## config.mk

```make
export PLATFORM = ihp-sg13g2
export DESIGN_NAME = can_tx_sched_flat
export DESIGN_NICKNAME = d
export VERILOG_FILES = /design/src/rtl/can_tx_sched_if.sv /design/src/rtl/can_tx_sched.sv /design/src/flat_wrapper.sv
export SDC_FILE = /design/constraint.sdc
export NUM_CORES = 1
export LEC_CHECK = 0
export ABC_CLOCK_PERIOD_IN_PS = 10500
export BUFFER_PORTS_ARGS = -buffer_cell sg13g2_buf_2
export CAP_MARGIN = 20
export CORE_MARGIN = 25
export CORE_UTILIZATION = 45
export CTS_BUF_LIST = sg13g2_buf_4
export DETAILED_ROUTE_END_ITERATION = 8
export HOLD_SLACK_MARGIN = 0.02
export PLACE_DENSITY = 0.61
export SETUP_SLACK_MARGIN = 0.1
export SLEW_MARGIN = 20
export SYNTH_ARGS = -nofsm -noshare
export SYNTH_HDL_FRONTEND = slang
export SYNTH_SLANG_ARGS = --single-unit
```

## constraint.sdc

```tcl
create_clock -name clk -period 10.5 [get_ports clk]
set_input_delay 1.05 -clock clk [delete_from_list [all_inputs] [get_ports clk]]
set_output_delay 1.05 -clock clk [all_outputs]
set_load 0.005 [all_outputs]
```

## src/rtl/can_tx_sched_if.sv

```systemverilog
// Signal bundle between the host register block, can_tx_sched and the CAN TX bit engine.
// slave = scheduler side, master = host/engine side.
interface can_tx_sched_if #(
  parameter int unsigned NUM_MB = 4
);
  localparam int unsigned IDXW = $clog2(NUM_MB);

  logic              wr_en;
  logic [IDXW-1:0]   wr_idx;
  logic [28:0]       wr_id;
  logic              wr_ide;
  logic              wr_rtr;
  logic [3:0]        wr_dlc;
  logic [63:0]       wr_data;
  logic              wr_reject;
  logic [NUM_MB-1:0] abort_req;
  logic [NUM_MB-1:0] mb_pending;
  logic [NUM_MB-1:0] mb_done;
  logic [NUM_MB-1:0] mb_aborted;
  logic [NUM_MB-1:0] mb_fail;
  logic              bus_idle;
  logic              tx_start;
  logic [28:0]       tx_id;
  logic              tx_ide;
  logic              tx_rtr;
  logic [3:0]        tx_dlc;
  logic [63:0]       tx_data;
  logic              tx_done;
  logic              tx_arb_lost;
  logic              tx_error;

  modport slave (
    input  wr_en, wr_idx, wr_id, wr_ide, wr_rtr, wr_dlc, wr_data, abort_req, bus_idle,
    input  tx_done, tx_arb_lost, tx_error,
    output wr_reject, mb_pending, mb_done, mb_aborted, mb_fail,
    output tx_start, tx_id, tx_ide, tx_rtr, tx_dlc, tx_data
  );

  modport master (
    output wr_en, wr_idx, wr_id, wr_ide, wr_rtr, wr_dlc, wr_data, abort_req, bus_idle,
    output tx_done, tx_arb_lost, tx_error,
    input  wr_reject, mb_pending, mb_done, mb_aborted, mb_fail,
    input  tx_start, tx_id, tx_ide, tx_rtr, tx_dlc, tx_data
  );
endinterface

```

## src/rtl/can_tx_sched.sv

```systemverilog
// CAN 2.0B transmit-mailbox scheduler: offers the highest-priority pending frame to the TX engine.
// Optional retry limit enabled by defining CAN_TX_RETRY_LIMIT_EN.
module can_tx_sched #(
  parameter int unsigned NUM_MB    = 4,
  parameter int unsigned MAX_RETRY = 8
) (
  input logic           clk,
  input logic           rst_n,
  can_tx_sched_if.slave bus
);
  localparam int unsigned IDXW = $clog2(NUM_MB);

  typedef enum logic [1:0] {StIdle, StSelect, StStart, StActive} state_e;
  state_e state_q, state_d;

  logic [28:0] mb_id_q   [NUM_MB];
  logic        mb_ide_q  [NUM_MB];
  logic        mb_rtr_q  [NUM_MB];
  logic [3:0]  mb_dlc_q  [NUM_MB];
  logic [63:0] mb_data_q [NUM_MB];
  logic [31:0] key       [NUM_MB];

  logic [NUM_MB-1:0] pending_q, pending_d;
  logic [NUM_MB-1:0] done_q, done_d, aborted_q, aborted_d;
  logic [NUM_MB-1:0] wr_hit, wr_accept, abort_now, inflight, pend_avail;
  logic              reject_q, reject_d;
  logic              abort_lat_q, abort_lat_d, abort_eff;
  logic [IDXW-1:0]   sel_q, win_idx;
  logic              win_valid;
  logic [31:0]       best_key;
  logic [28:0]       tx_id_q;
  logic              tx_ide_q, tx_rtr_q;
  logic [3:0]        tx_dlc_q;
  logic [63:0]       tx_data_q;

`ifdef CAN_TX_RETRY_LIMIT_EN
  logic [3:0]        retry_q [NUM_MB];
  logic [3:0]        retry_d [NUM_MB];
  logic [NUM_MB-1:0] fail_q, fail_d;
`endif

  // Lower key wins; a standard frame beats an extended one with the same 11-bit base.
  function automatic logic [31:0] prio_key(input logic [28:0] id, input logic ide,
                                           input logic rtr);
    if (ide) return {id[28:18], 1'b1, 1'b1, id[17:0], rtr};
    return {id[10:0], rtr, 1'b0, 19'b0};
  endfunction

  always_comb begin
    for (int i = 0; i < NUM_MB; i++) key[i] = prio_key(mb_id_q[i], mb_ide_q[i], mb_rtr_q[i]);
  end

  // Strict less-than keeps the lowest index on ties.
  always_comb begin
    win_idx   = '0;
    win_valid = 1'b0;
    best_key  = '1;
    for (int i = 0; i < NUM_MB; i++) begin
      if (pending_q[i] && (!win_valid || key[i] < best_key)) begin
        win_valid = 1'b1;
        win_idx   = IDXW'(i);
        best_key  = key[i];
      end
    end
  end

  always_comb begin
    wr_hit = '0;
    for (int i = 0; i < NUM_MB; i++) begin
      if (bus.wr_en && bus.wr_idx == IDXW'(i)) wr_hit[i] = 1'b1;
    end
  end

  always_comb begin
    inflight = '0;
    if (state_q == StSelect && win_valid) inflight[win_idx] = 1'b1;
    else if (state_q == StStart || state_q == StActive) inflight[sel_q] = 1'b1;
  end

  assign wr_accept  = wr_hit & ~pending_q & ~bus.abort_req;
  assign reject_d   = |(wr_hit & pending_q & ~bus.abort_req);
  assign abort_now  = bus.abort_req & pending_q & ~inflight;
  assign pend_avail = (pending_q & ~bus.abort_req) | wr_accept;
  assign abort_eff  = abort_lat_q | (|(bus.abort_req & inflight));

  // FSM next state
  always_comb begin
    state_d = state_q;
    case (state_q)
      StIdle:   if (bus.bus_idle && (|pend_avail)) state_d = StSelect;
      StSelect: state_d = win_valid ? StStart : StIdle;
      StStart:  state_d = StActive;
      StActive: if (bus.tx_done || bus.tx_arb_lost || bus.tx_error) state_d = StIdle;
      default:  state_d = StIdle;
    endcase
  end

  // An abort hitting the frame on the wire is held until the attempt's outcome is known.
  always_comb begin
    abort_lat_d = 1'b0;
    if (state_q == StSelect) begin
      abort_lat_d = |(bus.abort_req & inflight);
    end else if (state_q == StStart || (state_q == StActive && state_d == StActive)) begin
      abort_lat_d = abort_eff;
    end
  end

  always_comb begin
    pending_d = (pending_q | wr_accept) & ~abort_now;
    done_d    = '0;
    aborted_d = abort_now;
`ifdef CAN_TX_RETRY_LIMIT_EN
    fail_d  = '0;
    retry_d = retry_q;
    for (int i = 0; i < NUM_MB; i++) begin
      if (wr_accept[i] || abort_now[i]) retry_d[i] = '0;
    end
`endif
    if (state_q == StActive) begin
      if (bus.tx_done) begin
        pending_d[sel_q] = 1'b0;
        done_d[sel_q]    = 1'b1;
`ifdef CAN_TX_RETRY_LIMIT_EN
        retry_d[sel_q]   = '0;
`endif
      end else if (bus.tx_arb_lost || bus.tx_error) begin
        if (abort_eff) begin
          pending_d[sel_q] = 1'b0;
          aborted_d[sel_q] = 1'b1;
`ifdef CAN_TX_RETRY_LIMIT_EN
          retry_d[sel_q]   = '0;
        end else if (bus.tx_error) begin
          if ((32'(retry_q[sel_q]) + 32'd1) == MAX_RETRY) begin
            pending_d[sel_q] = 1'b0;
            fail_d[sel_q]    = 1'b1;
            retry_d[sel_q]   = '0;
          end else if (retry_q[sel_q] != 4'hF) begin
            retry_d[sel_q] = retry_q[sel_q] + 4'd1;
          end
`endif
        end
      end
    end
  end

  always_ff @(posedge clk or negedge rst_n) begin
    if (!rst_n) begin
      state_q     <= StIdle;
      pending_q   <= '0;
      done_q      <= '0;
      aborted_q   <= '0;
      reject_q    <= 1'b0;
      abort_lat_q <= 1'b0;
    end else begin
      state_q     <= state_d;
      pending_q   <= pending_d;
      done_q      <= done_d;
      aborted_q   <= aborted_d;
      reject_q    <= reject_d;
      abort_lat_q <= abort_lat_d;
    end
  end

`ifdef CAN_TX_RETRY_LIMIT_EN
  always_ff @(posedge clk or negedge rst_n) begin
    if (!rst_n) begin
      fail_q <= '0;
      for (int i = 0; i < NUM_MB; i++) retry_q[i] <= '0;
    end else begin
      fail_q  <= fail_d;
      retry_q <= retry_d;
    end
  end
  assign bus.mb_fail = fail_q;
`else
  logic unused_max_retry;
  assign unused_max_retry = (MAX_RETRY == 0);
  assign bus.mb_fail      = '0;
`endif

  always_ff @(posedge clk or negedge rst_n) begin
    if (!rst_n) begin
      for (int i = 0; i < NUM_MB; i++) begin
        mb_id_q[i]   <= '0;
        mb_ide_q[i]  <= 1'b0;
        mb_rtr_q[i]  <= 1'b0;
        mb_dlc_q[i]  <= '0;
        mb_data_q[i] <= '0;
      end
    end else begin
      for (int i = 0; i < NUM_MB; i++) begin
        if (wr_accept[i]) begin
          mb_id_q[i]   <= bus.wr_id;
          mb_ide_q[i]  <= bus.wr_ide;
          mb_rtr_q[i]  <= bus.wr_rtr;
          mb_dlc_q[i]  <= bus.wr_dlc;
          mb_data_q[i] <= bus.wr_data;
        end
      end
    end
  end

  always_ff @(posedge clk or negedge rst_n) begin
    if (!rst_n) begin
      sel_q     <= '0;
      tx_id_q   <= '0;
      tx_ide_q  <= 1'b0;
      tx_rtr_q  <= 1'b0;
      tx_dlc_q  <= '0;
      tx_data_q <= '0;
    end else if (state_q == StSelect && win_valid) begin
      sel_q     <= win_idx;
      tx_id_q   <= mb_id_q[win_idx];
      tx_ide_q  <= mb_ide_q[win_idx];
      tx_rtr_q  <= mb_rtr_q[win_idx];
      tx_dlc_q  <= mb_dlc_q[win_idx];
      tx_data_q <= mb_data_q[win_idx];
    end
  end

  // FSM outputs
  always_comb begin
    bus.tx_start = (state_q == StStart);
  end

  assign bus.wr_reject  = reject_q;
  assign bus.mb_pending = pending_q;
  assign bus.mb_done    = done_q;
  assign bus.mb_aborted = aborted_q;
  assign bus.tx_id      = tx_id_q;
  assign bus.tx_ide     = tx_ide_q;
  assign bus.tx_rtr     = tx_rtr_q;
  assign bus.tx_dlc     = tx_dlc_q;
  assign bus.tx_data    = tx_data_q;
endmodule

```

## src/flat_wrapper.sv

```systemverilog
// flat-port wrapper written by rule: the top's interface ports become plain ports
module can_tx_sched_flat 
#(
  parameter int unsigned NUM_MB    = 4,
  parameter int unsigned MAX_RETRY = 8
)
  (clk, rst_n, bus_wr_en, bus_wr_idx, bus_wr_id, bus_wr_ide, bus_wr_rtr, bus_wr_dlc, bus_wr_data, bus_abort_req, bus_bus_idle, bus_tx_done, bus_tx_arb_lost, bus_tx_error, bus_wr_reject, bus_mb_pending, bus_mb_done, bus_mb_aborted, bus_mb_fail, bus_tx_start, bus_tx_id, bus_tx_ide, bus_tx_rtr, bus_tx_dlc, bus_tx_data);
  can_tx_sched_if #(.NUM_MB(NUM_MB)) bus_i ();
  input logic clk;
  input logic rst_n;
  input wire logic [$bits(bus_i.wr_en)-1:0] bus_wr_en;
  input wire logic [$bits(bus_i.wr_idx)-1:0] bus_wr_idx;
  input wire logic [$bits(bus_i.wr_id)-1:0] bus_wr_id;
  input wire logic [$bits(bus_i.wr_ide)-1:0] bus_wr_ide;
  input wire logic [$bits(bus_i.wr_rtr)-1:0] bus_wr_rtr;
  input wire logic [$bits(bus_i.wr_dlc)-1:0] bus_wr_dlc;
  input wire logic [$bits(bus_i.wr_data)-1:0] bus_wr_data;
  input wire logic [$bits(bus_i.abort_req)-1:0] bus_abort_req;
  input wire logic [$bits(bus_i.bus_idle)-1:0] bus_bus_idle;
  input wire logic [$bits(bus_i.tx_done)-1:0] bus_tx_done;
  input wire logic [$bits(bus_i.tx_arb_lost)-1:0] bus_tx_arb_lost;
  input wire logic [$bits(bus_i.tx_error)-1:0] bus_tx_error;
  output wire logic [$bits(bus_i.wr_reject)-1:0] bus_wr_reject;
  output wire logic [$bits(bus_i.mb_pending)-1:0] bus_mb_pending;
  output wire logic [$bits(bus_i.mb_done)-1:0] bus_mb_done;
  output wire logic [$bits(bus_i.mb_aborted)-1:0] bus_mb_aborted;
  output wire logic [$bits(bus_i.mb_fail)-1:0] bus_mb_fail;
  output wire logic [$bits(bus_i.tx_start)-1:0] bus_tx_start;
  output wire logic [$bits(bus_i.tx_id)-1:0] bus_tx_id;
  output wire logic [$bits(bus_i.tx_ide)-1:0] bus_tx_ide;
  output wire logic [$bits(bus_i.tx_rtr)-1:0] bus_tx_rtr;
  output wire logic [$bits(bus_i.tx_dlc)-1:0] bus_tx_dlc;
  output wire logic [$bits(bus_i.tx_data)-1:0] bus_tx_data;
  assign bus_i.wr_en = bus_wr_en;
  assign bus_i.wr_idx = bus_wr_idx;
  assign bus_i.wr_id = bus_wr_id;
  assign bus_i.wr_ide = bus_wr_ide;
  assign bus_i.wr_rtr = bus_wr_rtr;
  assign bus_i.wr_dlc = bus_wr_dlc;
  assign bus_i.wr_data = bus_wr_data;
  assign bus_i.abort_req = bus_abort_req;
  assign bus_i.bus_idle = bus_bus_idle;
  assign bus_i.tx_done = bus_tx_done;
  assign bus_i.tx_arb_lost = bus_tx_arb_lost;
  assign bus_i.tx_error = bus_tx_error;
  assign bus_wr_reject = bus_i.wr_reject;
  assign bus_mb_pending = bus_i.mb_pending;
  assign bus_mb_done = bus_i.mb_done;
  assign bus_mb_aborted = bus_i.mb_aborted;
  assign bus_mb_fail = bus_i.mb_fail;
  assign bus_tx_start = bus_i.tx_start;
  assign bus_tx_id = bus_i.tx_id;
  assign bus_tx_ide = bus_i.tx_ide;
  assign bus_tx_rtr = bus_i.tx_rtr;
  assign bus_tx_dlc = bus_i.tx_dlc;
  assign bus_tx_data = bus_i.tx_data;
  can_tx_sched #(.NUM_MB(NUM_MB), .MAX_RETRY(MAX_RETRY)) u_core (.clk(clk), .rst_n(rst_n), .bus(bus_i));
endmodule
```

==> results of run 1 <==
[final cells by class]
| cell class | instances | share of cell area |
|---|---|---|
| clock inverters | 60 | 0.00677 |
| flip-flops and latches | 513 | 0.448 |
| tie cells | 4 | 0.000518 |
| inverters | 90 | 0.00890 |
| multi-input cells | 1898 | 0.429 |
| clock buffers | 113 | 0.0293 |
| repair buffers | 542 | 0.0774 |
[metal layers]
layer	track usage	vias to the layer above
Metal1	-	11100
Metal5	0.00217	-
Metal3	0.175	965
Metal4	0.00903	66
Metal2	0.246	11000
[synth_stat cells (all sizes together) (21+ instances only)]
cell | instances | area (um2)
nand2 | 260 | 1910
and2 | 41 | 372
nand3 | 52 | 472
nand4 | 23 | 250
o21ai | 239 | 2170
a21oi | 103 | 989
nor2 | 87 | 653
a22oi | 94 | 1020
nand2b | 38 | 345
a221oi | 60 | 871
buf | 322 | 3780
nor4 | 21 | 283
a21o | 57 | 731
dfrbpq | 513 | 25100
inv | 90 | 499
mux2 | 672 | 12200
nor3 | 35 | 325
[power groups by stage]
stage / Combinational [mW] / Clock [mW] / Sequential (mW)
after global routing: 4.12 / 0.999 / 4.36
after detailed placement: 3.74 / 0 / 4.32
final: 3.82 / 0.916 / 4.29
after CTS: 3.77 / 0.916 / 4.29
after floorplan: 3.19 / 0 / 4.04
after global placement: 3.70 / 0 / 4.29
[worst min-delay path, delay by kind of cell (launching register included)]
| family | cells | cell delay, ns |
|---|---|---|
| AO/OA/AOI/OAI | 1 | 0.05 |
| flip-flops | 1 | 0.19 |
| AND/OR/NAND/NOR | 1 | 0.04 |
[logic make-up (layout without fill, tap and decap cells)]
family	Yosys count	count (layout)	synth area share
XOR/XNOR	22	22	0.00598
flip-flops	513	513	0.470
AND/OR/NAND/NOR	651	651	0.107
other	1	4	0.000136
buffers and inverters	412	805	0.0802
multiplexers	672	672	0.228
AO/OA/AOI/OAI	553	553	0.108
[flip-flops by register name, indices dropped and copies added (netlist names), 2 cells and up]
| name | count |
|---|---|
| u_core.mb_ide_q | 4 |
| u_core.bus.mb_done | 4 |
| u_core.mb_id_q | 116 |
| u_core.bus.tx_dlc | 4 |
| u_core.mb_rtr_q | 4 |
| u_core.state_q | 2 |
| u_core.bus.tx_data | 64 |
| u_core.bus.mb_pending | 4 |
| u_core.sel_q | 2 |
| u_core.mb_dlc_q | 16 |
| u_core.bus.mb_aborted | 4 |
| u_core.bus.tx_id | 29 |
| u_core.mb_data_q | 256 |
[through the flow]
step | util | hold WS, ns | std cells | instance area, um2
after floorplan | - | 0.266 | 2827 | 53500
after global placement | 0.461 | 0.285 | 3047 | 54000
after detailed placement | 0.461 | 0.296 | 3047 | 54000
after CTS | 0.479 | 0.312 | 3220 | 56000
after global routing | 0.479 | 0.324 | 3220 | 56000
final | 0.479 | 0.308 | 3220 | 56000
[path summary, 6_finish.rpt]
path | from | to | slack [ns] | cells past startpoint
setup / recovery | u_core.mb_ide_q[3]$_DFFE_PN0P_ | u_core.bus.tx_data[20]$_DFFE_PN0P_ | 2.63 | 35
hold / removal | u_core.abort_lat_q$_DFF_PN0_ | u_core.abort_lat_q$_DFF_PN0_ | 0.31 | 2
setup reg to reg | u_core.mb_ide_q[3]$_DFFE_PN0P_ | u_core.bus.tx_data[20]$_DFFE_PN0P_ | 2.63 | 35
hold reg to reg | u_core.abort_lat_q$_DFF_PN0_ | u_core.abort_lat_q$_DFF_PN0_ | 0.31 | 2
max in group asynchronous | rst_n | u_core.bus.mb_aborted[2]$_DFF_PN0_ | 7.96 | 8
min in group asynchronous | rst_n | u_core.bus.tx_data[16]$_DFFE_PN0P_ | 0.79 | 1
==> impl_results.md, run 1 <==
* Sw Ratio at 0.331
* Die Area at about 0.16 mm2
* Die W at 395 um
* Metal2 wire length at ~60,000 um
* Minimum clock period after layout at between 7 and 8 ns
* Setup-failing EPs final at 0
* Count of different cell masters after synthesis at 42
* Largest stage delay on the critical path at roughly 0.60 ns
* Worst setup EP type: flop
* Clock H-tree levels at 4
* Routed wl Metal4 at about 8500 um
* Tap cell count at 0
* PostCTS Resize Cnt at 0
* Post-DP HPWL at between 100,000 and 150,000 um
* Core area at about 0.12 mm2
* Comb power frac at 0.423
* CTS tree: built
* Number of iterations in the first detailed-routing pass at 5
* Max frequency at 0.127 GHz
* Worst max-slew margin expressed relative to the limit at 0.683
* Number of nets still failing antenna checks after routing at 0
* Type of origin of the critical path: flop
* Number of endpoints with negative hold slack in the final report at 0
* Final Max Slew Viols at 0
* Via count of the first global-routing pass at 24,000
* Leading cell type in the layout, fill and taps excluded: sg13g2_mux2_1
* Most used cells in the layout excluding fill and tap cells: sg13g2_mux2_1, sg13g2_dfrbpq_1, sg13g2_buf_1
* Final-stage net count at between 3,000 and 4,000
* Top Layer Used: Metal5
* Storage cell area at 0.0251 mm2
* CTS sink count at 513
* Portion of the clock cycle consumed by the worst path in the final layout at 0.750
* Area added between synthesis and finish at 4.86%
* Antenna diodes at 0
* Share of the yosys chip area belonging to registers at 0.470
* Slowest-stage cell, CP: sg13g2_a221oi_1
* Minimum setup slack after placement at between 2 and 3 ns
* Internal power summed over all cells at just over 6 mW
* Worst path top cell family by delay: buffers and inverters
* Synth Flop Type: sg13g2_dfrbpq_1
* Worst Slack Setup Final at 2.63 ns
* Maximum root-to-sink buffer count at 3
* Cell area after synthesis at approximately 0.053 mm2
* RSZ-0062 raised after global routing: false
* Yosys synthesis warning count at 1
* Max IR drop VDD at between 2 and 2.5 mV
* Number of antenna violations at the first check in global routing at 1
* Violated checks: fanout limit
* Post-CTS setup buffers at 0
* Port-buffer cells at approximately 220
* Hold Crit Class: reg -> reg
* Iteration-0 DRC count of the detailed router at between 1,500 and 2,000
* Global-route usage over all layers at 0.106
* Required time worst endpoint at around 11 ns
* Pin count of the biggest net entering global routing at 17
* # rows at 90
* Routed Wire Length at 129,000 um
* Average via count per standard cell at between 7 and 8
* Fill cell total of the finished layout at around 6,700
* Latest clock arrival within the worst-skew pair at 0.53 ns
* Routability congestion estimate at about 0.6
* Multi-input combinational cell area at approximately 0.024 mm2
* Count of state elements after synthesis at 513
* Clock power share at 0.102
* Number of max-cap violations at 0
* Mean routed wirelength per cell at between 40 and 50 um
* Ratio of total power to cell area at approximately 160 mW/mm2
* CTS root buffer: sg13g2_buf_4
* Height of the chip at slightly below 400 um
* Share of cells above drive strength 1 at 0.124
* Status: finished with violations
* CP Buf/Inv Count at 12
* Initial core utilization at 0.457
* Post-Synthesis Mean Instance Area at 18.9 um2
* Largest fanout of any net on the critical path at 8
* Cell with the most instances on the worst path: sg13g2_buf_1
* Number of max-fanout violations in the final report at 1
* Switching power total at about 3.0 mW
* Number of vias in the routed layout at roughly 23,000
* Total I/O pin count at roughly 230
* Residual DRC at 0
* Cell count after synthesis at roughly 2,800
* CP arrival at around 8.3 ns
* Detail Route Metal3 WL at slightly below 60,000 um
* # hold bufs at CTS at 0
* Clock-pin transition on the worst setup and hold timing paths at approximately 0.060 ns
* Wire length of the first global-routing pass at 190,000 um
* Worst Max-Slew Pin Slew at slightly below 0.8 ns
* Post-layout power at 9.02 mW
* Sequential cell fraction of total power at 0.475
* Crit Path Class: reg -> reg
* Total Neg Setup Slack at 0 ns
* Leakage power figure at slightly above 4000 nW
* Remaining Overflow, GRT at 0
* Total CTS buffers at about 110
* Final worst clock skew at 0.0314 ns
Power figures use the tool's default switching activity.
==> run 2, diff against run 1 <==
Settings changed: ABC_CLOCK_PERIOD_IN_PS 10500 to 8200.
Clock period 10.5 ns to 8.2 ns, I/O delays scaled along.
==> run 2 against run 1 <==
  * The flow still finishes with violations (fanout limit)
  * Worst hold slack improved by 0.0034 ns
  * Via count is 0.32% higher
  * Clock-buffer cell count unchanged
  * Fmax grew 7.2%
  * Final cell count is 0.37% higher
  * Die area unchanged
  * Design area increased by 0.16%
  * Setup slack worse by 1.8 ns
==> impl_results.md, run 2 (synthesis gave the netlist of run 1 again) <==
* Status: finished with violations (unchanged)
* Violated checks: fanout limit (unchanged)
* Post-CTS setup buffers at 0 (unchanged)
* Height of the chip at 395 um (unchanged)
* Maximum root-to-sink buffer count at 3 (unchanged)
* Worst max-slew margin expressed relative to the limit at 0.647 (was 0.683)
* Logic depth of the worst setup path including buffers at 34 (was 35)
* Type of origin of the critical path: flop (unchanged)
* Number of max-fanout violations in the final report at 1 (unchanged)
* Worst path top cell family by delay: buffers and inverters (unchanged)
* Total Neg Setup Slack at 0 ns (unchanged)
* Final Max Slew Viols at 0 (unchanged)
* Endpoint of the worst hold path: u_core.mb_data_q[29]$_DFFE_PN0P_ (was u_core.abort_lat_q$_DFF_PN0_)
* Die Area at 0.156 mm2 (unchanged)
* Die W at 395 um (unchanged)
* Latest clock arrival within the worst-skew pair at 0.53 ns (about the same)
* Global-route usage over all layers at 0.105 (was 0.106)
* Start point of the worst min-delay path: u_core.mb_data_q[29]$_DFFE_PN0P_ (was u_core.abort_lat_q$_DFF_PN0_)
* Largest register FFs at 256 (unchanged)
* Clock H-tree levels at 4 (unchanged)
* Mean routed wirelength per cell at 39.8 um (was 40.2 um)
* Hold Crit Class: reg -> reg (unchanged)
* Minimum setup slack after placement at 1.07 ns (was 2.90 ns)
* R2R Setup Slk at 0.85 ns (was 2.63 ns)
* CTS sink count at 513 (unchanged)
* Port-buffer cells at 224 (unchanged)
* Fill cell total of the finished layout at 6,679 (was 6,685)
* RSZ-0062 raised after global routing: false (unchanged)
* CP Buf/Inv Count at 11 (was 12)
* Post-DP HPWL at 102,000 um (was 103,000 um)
* Remaining Overflow, GRT at 0 (unchanged)
* Number of antenna violations at the first check in global routing at 1 (unchanged)
* Pin count of the biggest net entering global routing at 17 (unchanged)
* Multi-input combinational cell area at 0.0240 mm2 (unchanged)
* Residual DRC at 0 (unchanged)
* Setup-failing EPs final at 0 (unchanged)
* Count of cells along the worst register-to-register path at 34 (was 35)
* Largest fanout of any net on the critical path at 8 (unchanged)
* # rows at 90 (unchanged)
* CP arrival at 7.73 ns (was 8.26 ns)
* Antenna diodes at 0 (unchanged)
* CTS root buffer: sg13g2_buf_4 (unchanged)
* Initial core utilization at 0.457 (unchanged)
* Iteration-0 DRC count of the detailed router at 1,636 (was 1,703)
* Number of iterations in the first detailed-routing pass at 5 (unchanged)
* CTS tree: built (unchanged)
* Leading cell type in the layout, fill and taps excluded: sg13g2_mux2_1 (unchanged)
* Total CTS buffers at 109 (unchanged)
* Total I/O pin count at 229 (unchanged)
* PostCTS Resize Cnt at 0 (unchanged)
* Clock-pin transition on the worst setup and hold timing paths at 0.05 ns (was 0.06 ns)
* Final-stage net count at 3,283 (was 3,270)
* Crit path from: u_core.mb_ide_q[3]$_DFFE_PN0P_ (unchanged)
* Startpoint of the lowest-slack register-to-register path: u_core.mb_ide_q[3]$_DFFE_PN0P_ (unchanged)
* Area added between synthesis and finish at 5.02% (was 4.86%)
* Largest stage delay on the critical path at 0.53 ns (was 0.60 ns)
* Tap cell count at 0 (unchanged)
* Leakage power figure at 4110 nW (was 4120 nW)
* Slowest-stage cell, CP: sg13g2_nor2_1 (was sg13g2_a221oi_1)
* Number of vias in the routed layout at 23,200 (was 23,100)
* Worst Slack Setup Final at 0.854 ns (was 2.63 ns)
* Average via count per standard cell at 7.18 (about the same)
* Terminus of the critical flop-to-flop path: u_core.bus.tx_data[3]$_DFFE_PN0P_ (was u_core.bus.tx_data[20]$_DFFE_PN0P_)
* Share of cells above drive strength 1 at 0.122 (was 0.124)
* Number of nets still failing antenna checks after routing at 0 (unchanged)
* Number of max-cap violations at 0 (unchanged)
* # hold bufs at CTS at 0 (unchanged)
* Worst Max-Slew Pin Slew at 0.884 ns (was 0.795 ns)
* Worst setup EP type: flop (unchanged)
* Routed Wire Length at 129,000 um (about the same)
* Cell with the most instances on the worst path: sg13g2_buf_1 (unchanged)
* Wire length of the first global-routing pass at 188,000 um (was 190,000 um)
* Storage cell area at 0.0251 mm2 (unchanged)
* Ratio of total power to cell area at 206 mW/mm2 (was 161 mW/mm2)
* Via count of the first global-routing pass at 24,100 (was 24,000)
* Number of endpoints with negative hold slack in the final report at 0 (unchanged)
* Max IR drop VDD at 3.05 mV (was 2.33 mV)
* Final worst clock skew at 0.0322 ns (was 0.0314 ns)
* Minimum clock period after layout at 7.35 ns (was 7.87 ns)
* WHS Path Cells at 2 (unchanged)
* Routability congestion estimate at 0.597 (was 0.608)
* Crit Path Class: reg -> reg (unchanged)
* Most used cells in the layout excluding fill and tap cells: sg13g2_mux2_1, sg13g2_dfrbpq_1, sg13g2_buf_1 (unchanged)
* Portion of the clock cycle consumed by the worst path in the final layout at 0.896 (was 0.750)
* Required time worst endpoint at 8.58 ns (was 10.89 ns)
* Most flop-heavy register: u_core.mb_data_q (unchanged)
* Max frequency at 0.136 GHz (was 0.127 GHz)
* Core area at 0.117 mm2 (unchanged)
run 2: cell count changes in the layout (fill, tap and decap cells not counted), sizes merged:
cell	previous run	this run
buf	655	668
inv	150	149
run 2: cell type report:
cell class                 instances  share of cell area
clock buffer                     113              0.0292
clock inverter                    59             0.00659
inverter                          90             0.00889
multi-input combinational       1898               0.428
sequential                       513               0.448
tie                                4            0.000517
timing repair buffer             555              0.0790
run 2: worst max-delay path by stage:
stage                                               to  slack, ns
floorplan                u_core.bus.tx_rtr$_DFFE_PN0P_       4.00
global placement    u_core.bus.tx_data[43]$_DFFE_PN0P_       1.18
detailed placement  u_core.bus.tx_data[43]$_DFFE_PN0P_       1.07
CTS                 u_core.bus.tx_data[43]$_DFFE_PN0P_       1.05
global route        u_core.bus.tx_data[14]$_DFFE_PN0P_       0.43
finish               u_core.bus.tx_data[3]$_DFFE_PN0P_       0.85
run 2: per-stage QoR:
| step | area, um2 | cells | utilization | hold WS, ns | power, mW |
|---|---|---|---|---|---|
| floorplan | 53500 | 2827 | - | 0.266 | 9.26 |
| global placement | 54100 | 3060 | 0.462 | 0.290 | 10.2 |
| detailed placement | 54100 | 3060 | 0.462 | 0.296 | 10.3 |
| CTS | 56100 | 3232 | 0.479 | 0.311 | 11.5 |
| global route | 56100 | 3232 | 0.479 | 0.319 | 12.1 |
| finish | 56100 | 3232 | 0.479 | 0.311 | 11.5 |
run 2: worst reg2reg max path: cells and delay by family, from the launching register on:
kind            cells  stage delay, ns
xor+xnor            1            0.14
flops               1            0.24
buf+inv            11            2.47
mux                 2            0.40
compound gates     11            2.14
simple gates        9            1.82
run 2: power by group:
| group | switching [mW] | internal (mW) |
|---|---|---|
| Clock | 0.632 | 0.534 |
| Combinational | 2.60 | 2.30 |
| Sequential | 0.577 | 4.89 |
run 2: metal layers:
layer   wire length [um]  vias to the layer above  share of wire  track usage
Metal5               620                        -         0.0048      0.00145
Metal4              8770                       48          0.068       0.0119
Metal3             59100                      932           0.46        0.176
Metal2             60300                    11100           0.47        0.238
Metal1                 -                    11100              -            -
==> run 3, diff against run 2 <==
Settings changed: CTS_BUF_LIST sg13g2_buf_4 to unset.
==> run 3 against run 2 <==
  * The run still ends with fanout limit unresolved
  * Combinational power barely moved
  * Sequential power barely moved
  * Wire length fell by 0.16%
  * Global-route usage barely moved
  * Total power rose by 12%
  * Final cell count fell by 2.3%
==> impl_results.md, run 3 (synthesis gave the netlist of run 1 again) <==
* Clock-pin transition on the worst setup and hold timing paths at 0.02 ns (was 0.05 ns)
* Crit path from: u_core.mb_ide_q[3]$_DFFE_PN0P_ (unchanged)
* Setup-failing EPs final at 0 (unchanged)
* Count of cells along the worst register-to-register path at 34 (unchanged)
* Placed cell areas at 0.0541 mm2 (unchanged)
* Worst max-slew margin expressed relative to the limit at 0.645 (was 0.647)
* Total Neg Setup Slack at 0 ns (unchanged)
* CTS sink count at 513 (unchanged)
* Largest register FFs at 256 (unchanged)
* Number of max-cap violations at 0 (unchanged)
* Average via count per standard cell at 7.30 (was 7.18)
* Final worst clock skew at 0.0146 ns (was 0.0322 ns)
* Start point of the worst min-delay path: u_core.mb_data_q[58]$_DFFE_PN0P_ (was u_core.mb_data_q[29]$_DFFE_PN0P_)
* Global-route usage over all layers at 0.105 (about the same)
* PostCTS Resize Cnt at 0 (unchanged)
* Final-stage net count at 3,256 (was 3,283)
* Core area at 0.117 mm2 (unchanged)
* Latest clock arrival within the worst-skew pair at 0.34 ns (was 0.53 ns)
* Clock H-tree levels at 4 (unchanged)
* CP arrival at 7.49 ns (was 7.73 ns)
* Comb power frac at 0.379 (was 0.425)
* Max IR drop VDD at 3.43 mV (was 3.05 mV)
* Worst setup EP type: flop (unchanged)
* Number of cells in the finished layout apart from fillers at 3,159 (was 3,232)
* Post-layout power at 12.9 mW (was 11.5 mW)
* Number of antenna violations at the first check in global routing at 0 (was 1)
* Final Max Slew Viols at 0 (unchanged)
* Total CTS buffers at 82 (was 109)
* Cell area after layout at 0.0586 mm2 (was 0.0561 mm2)
* Slowest-stage cell, CP: sg13g2_nor2_1 (unchanged)
* Maximum root-to-sink buffer count at 3 (unchanged)
* Iteration-0 DRC count of the detailed router at 1,701 (was 1,636)
* Initial core utilization at 0.457 (unchanged)
* Leakage power figure at 4070 nW (was 4110 nW)
* Startpoint of the lowest-slack register-to-register path: u_core.mb_ide_q[3]$_DFFE_PN0P_ (unchanged)
* Height of the chip at 395 um (unchanged)
* Minimum clock period after layout at 7.28 ns (was 7.35 ns)
* Number of max-fanout violations in the final report at 1 (unchanged)
* Tap cell count at 0 (unchanged)
* Worst Max-Slew Pin Slew at 0.889 ns (was 0.884 ns)
* CTS tree: built (unchanged)
* Pin count of the biggest net entering global routing at 17 (unchanged)
* Port-buffer cells at 224 (unchanged)
* Worst Hold Slack at 0.305 ns (was 0.311 ns)
* Die Area at 0.156 mm2 (unchanged)
* Mean routed wirelength per cell at 40.7 um (was 39.8 um)
* Clock power share at 0.197 (was 0.101)
* Remaining Overflow, GRT at 0 (unchanged)
* Internal power summed over all cells at 8.95 mW (was 7.73 mW)
* Cell with the most instances on the worst path: sg13g2_buf_1 (unchanged)
* WHS Path Cells at 2 (unchanged)
* Type of origin of the critical path: flop (unchanged)
* Post-CTS setup buffers at 0 (unchanged)
* Post-DP HPWL at 102,000 um (unchanged)
* Max frequency at 0.137 GHz (was 0.136 GHz)
* Number of endpoints with negative hold slack in the final report at 0 (unchanged)
* Routed Wire Length at 129,000 um (about the same)
* Total I/O pin count at 229 (unchanged)
* Die W at 395 um (unchanged)
* Antenna diodes at 0 (unchanged)
* Residual DRC at 0 (unchanged)
* Portion of the clock cycle consumed by the worst path in the final layout at 0.888 (was 0.896)
* Crit Path Class: reg -> reg (unchanged)
* # rows at 90 (unchanged)
* Share of cells above drive strength 1 at 0.115 (was 0.122)
* RSZ-0062 raised after global routing: false (unchanged)
* Hold Crit Class: reg -> reg (unchanged)
* Largest stage delay on the critical path at 0.54 ns (was 0.53 ns)
* Number of vias in the routed layout at 23,100 (was 23,200)
* Worst path top cell family by delay: buffers and inverters (unchanged)
* Leading cell type in the layout, fill and taps excluded: sg13g2_mux2_1 (unchanged)
* Number of iterations in the first detailed-routing pass at 5 (unchanged)
* Sequential cell fraction of total power at 0.425 (was 0.474)
* Wire length of the first global-routing pass at 188,000 um (about the same)
* Terminus of the critical flop-to-flop path: u_core.bus.tx_data[1]$_DFFE_PN0P_ (was u_core.bus.tx_data[3]$_DFFE_PN0P_)
* Switching power total at 3.98 mW (was 3.81 mW)
* Area added between synthesis and finish at 9.59% (was 5.02%)
* Endpoint of the worst hold path: u_core.mb_data_q[58]$_DFFE_PN0P_ (was u_core.mb_data_q[29]$_DFFE_PN0P_)
* Required time worst endpoint at 8.41 ns (was 8.58 ns)
* CP Buf/Inv Count at 11 (unchanged)
* Via count of the first global-routing pass at 24,000 (was 24,100)
* Largest fanout of any net on the critical path at 8 (unchanged)
* Routability congestion estimate at 0.597 (unchanged)
* Sw Ratio at 0.308 (was 0.330)
* Violated checks: fanout limit (unchanged)
* Most flop-heavy register: u_core.mb_data_q (unchanged)
* Ratio of total power to cell area at 221 mW/mm2 (was 206 mW/mm2)
* CTS root buffer: sg13g2_buf_16 (was sg13g2_buf_4)
* Status: finished with violations (unchanged)
* Most used cells in the layout excluding fill and tap cells: sg13g2_mux2_1, sg13g2_dfrbpq_1, sg13g2_buf_1 (unchanged)
* Number of nets still failing antenna checks after routing at 0 (unchanged)
* R2R Setup Slk at 0.92 ns (was 0.85 ns)
* Inst Count DP at 3,060 (unchanged)
* # hold bufs at CTS at 0 (unchanged)
run 3: cell types whose count changed in the layout (fill, tap and decap cells not counted):
cell and delta:
sg13g2_buf_4 -113, sg13g2_buf_16 +98, sg13g2_inv_1 -41, sg13g2_inv_2 -12, sg13g2_inv_4 -5
run 3: through the flow:
stage | utilization | worst slack (ns)
global placement | 0.462 | 1.18
detailed placement | 0.462 | 1.07
floorplan | - | 4.00
finish | 0.500 | 0.922
global route | 0.500 | 0.434
CTS | 0.500 | 1.05
run 3: routing by layer:
metal	vias up	share of wire	GRT usage	wire length (um)
Metal5	-	0.0053	0.00145	682
Metal4	51	0.067	0.0107	8580
Metal3	967	0.46	0.176	58800
Metal1	11000	-	-	-
Metal2	11000	0.47	0.240	60400
run 3: area by class of cell:
type                       instances  area (um2)
fill                            6418       58500
sequential                       513       25100
multi-input combinational       1898       24000
clock inverter                     1        5.44
clock buffer                      98        4450
inverter                          90         499
tie                                4        29.0
timing repair buffer             555        4440
run 3: how the worst max path moves through the flow:
stage	endpoint	depth (start not counted)
6_report	u_core.bus.tx_data[1]$_DFFE_PN0P_	34
5_1_grt	u_core.bus.tx_data[14]$_DFFE_PN0P_	34
4_1_cts	u_core.bus.tx_data[19]$_DFFE_PN0P_	34
3_5_place_dp	u_core.bus.tx_data[43]$_DFFE_PN0P_	33
3_3_place_gp	u_core.bus.tx_data[43]$_DFFE_PN0P_	33
2_1_floorplan	u_core.bus.tx_rtr$_DFFE_PN0P_	37
run 3: worst min-delay path: cells and delay by family, from the launching register on:
kind / cells / cell delay, ns
flip-flops: 1 / 0.16
buffers and inverters: 1 / 0.05
AO/OA/AOI/OAI: 1 / 0.06
run 3: power groups by stage:
stage,logic [mW],clock network [mW],registers (mW)
finish,4.90,2.55,5.49
floorplan,4.09,0,5.17
global placement,4.76,0,5.49
global route,5.28,2.65,5.59
CTS,4.84,2.56,5.50
detailed placement,4.81,0,5.51
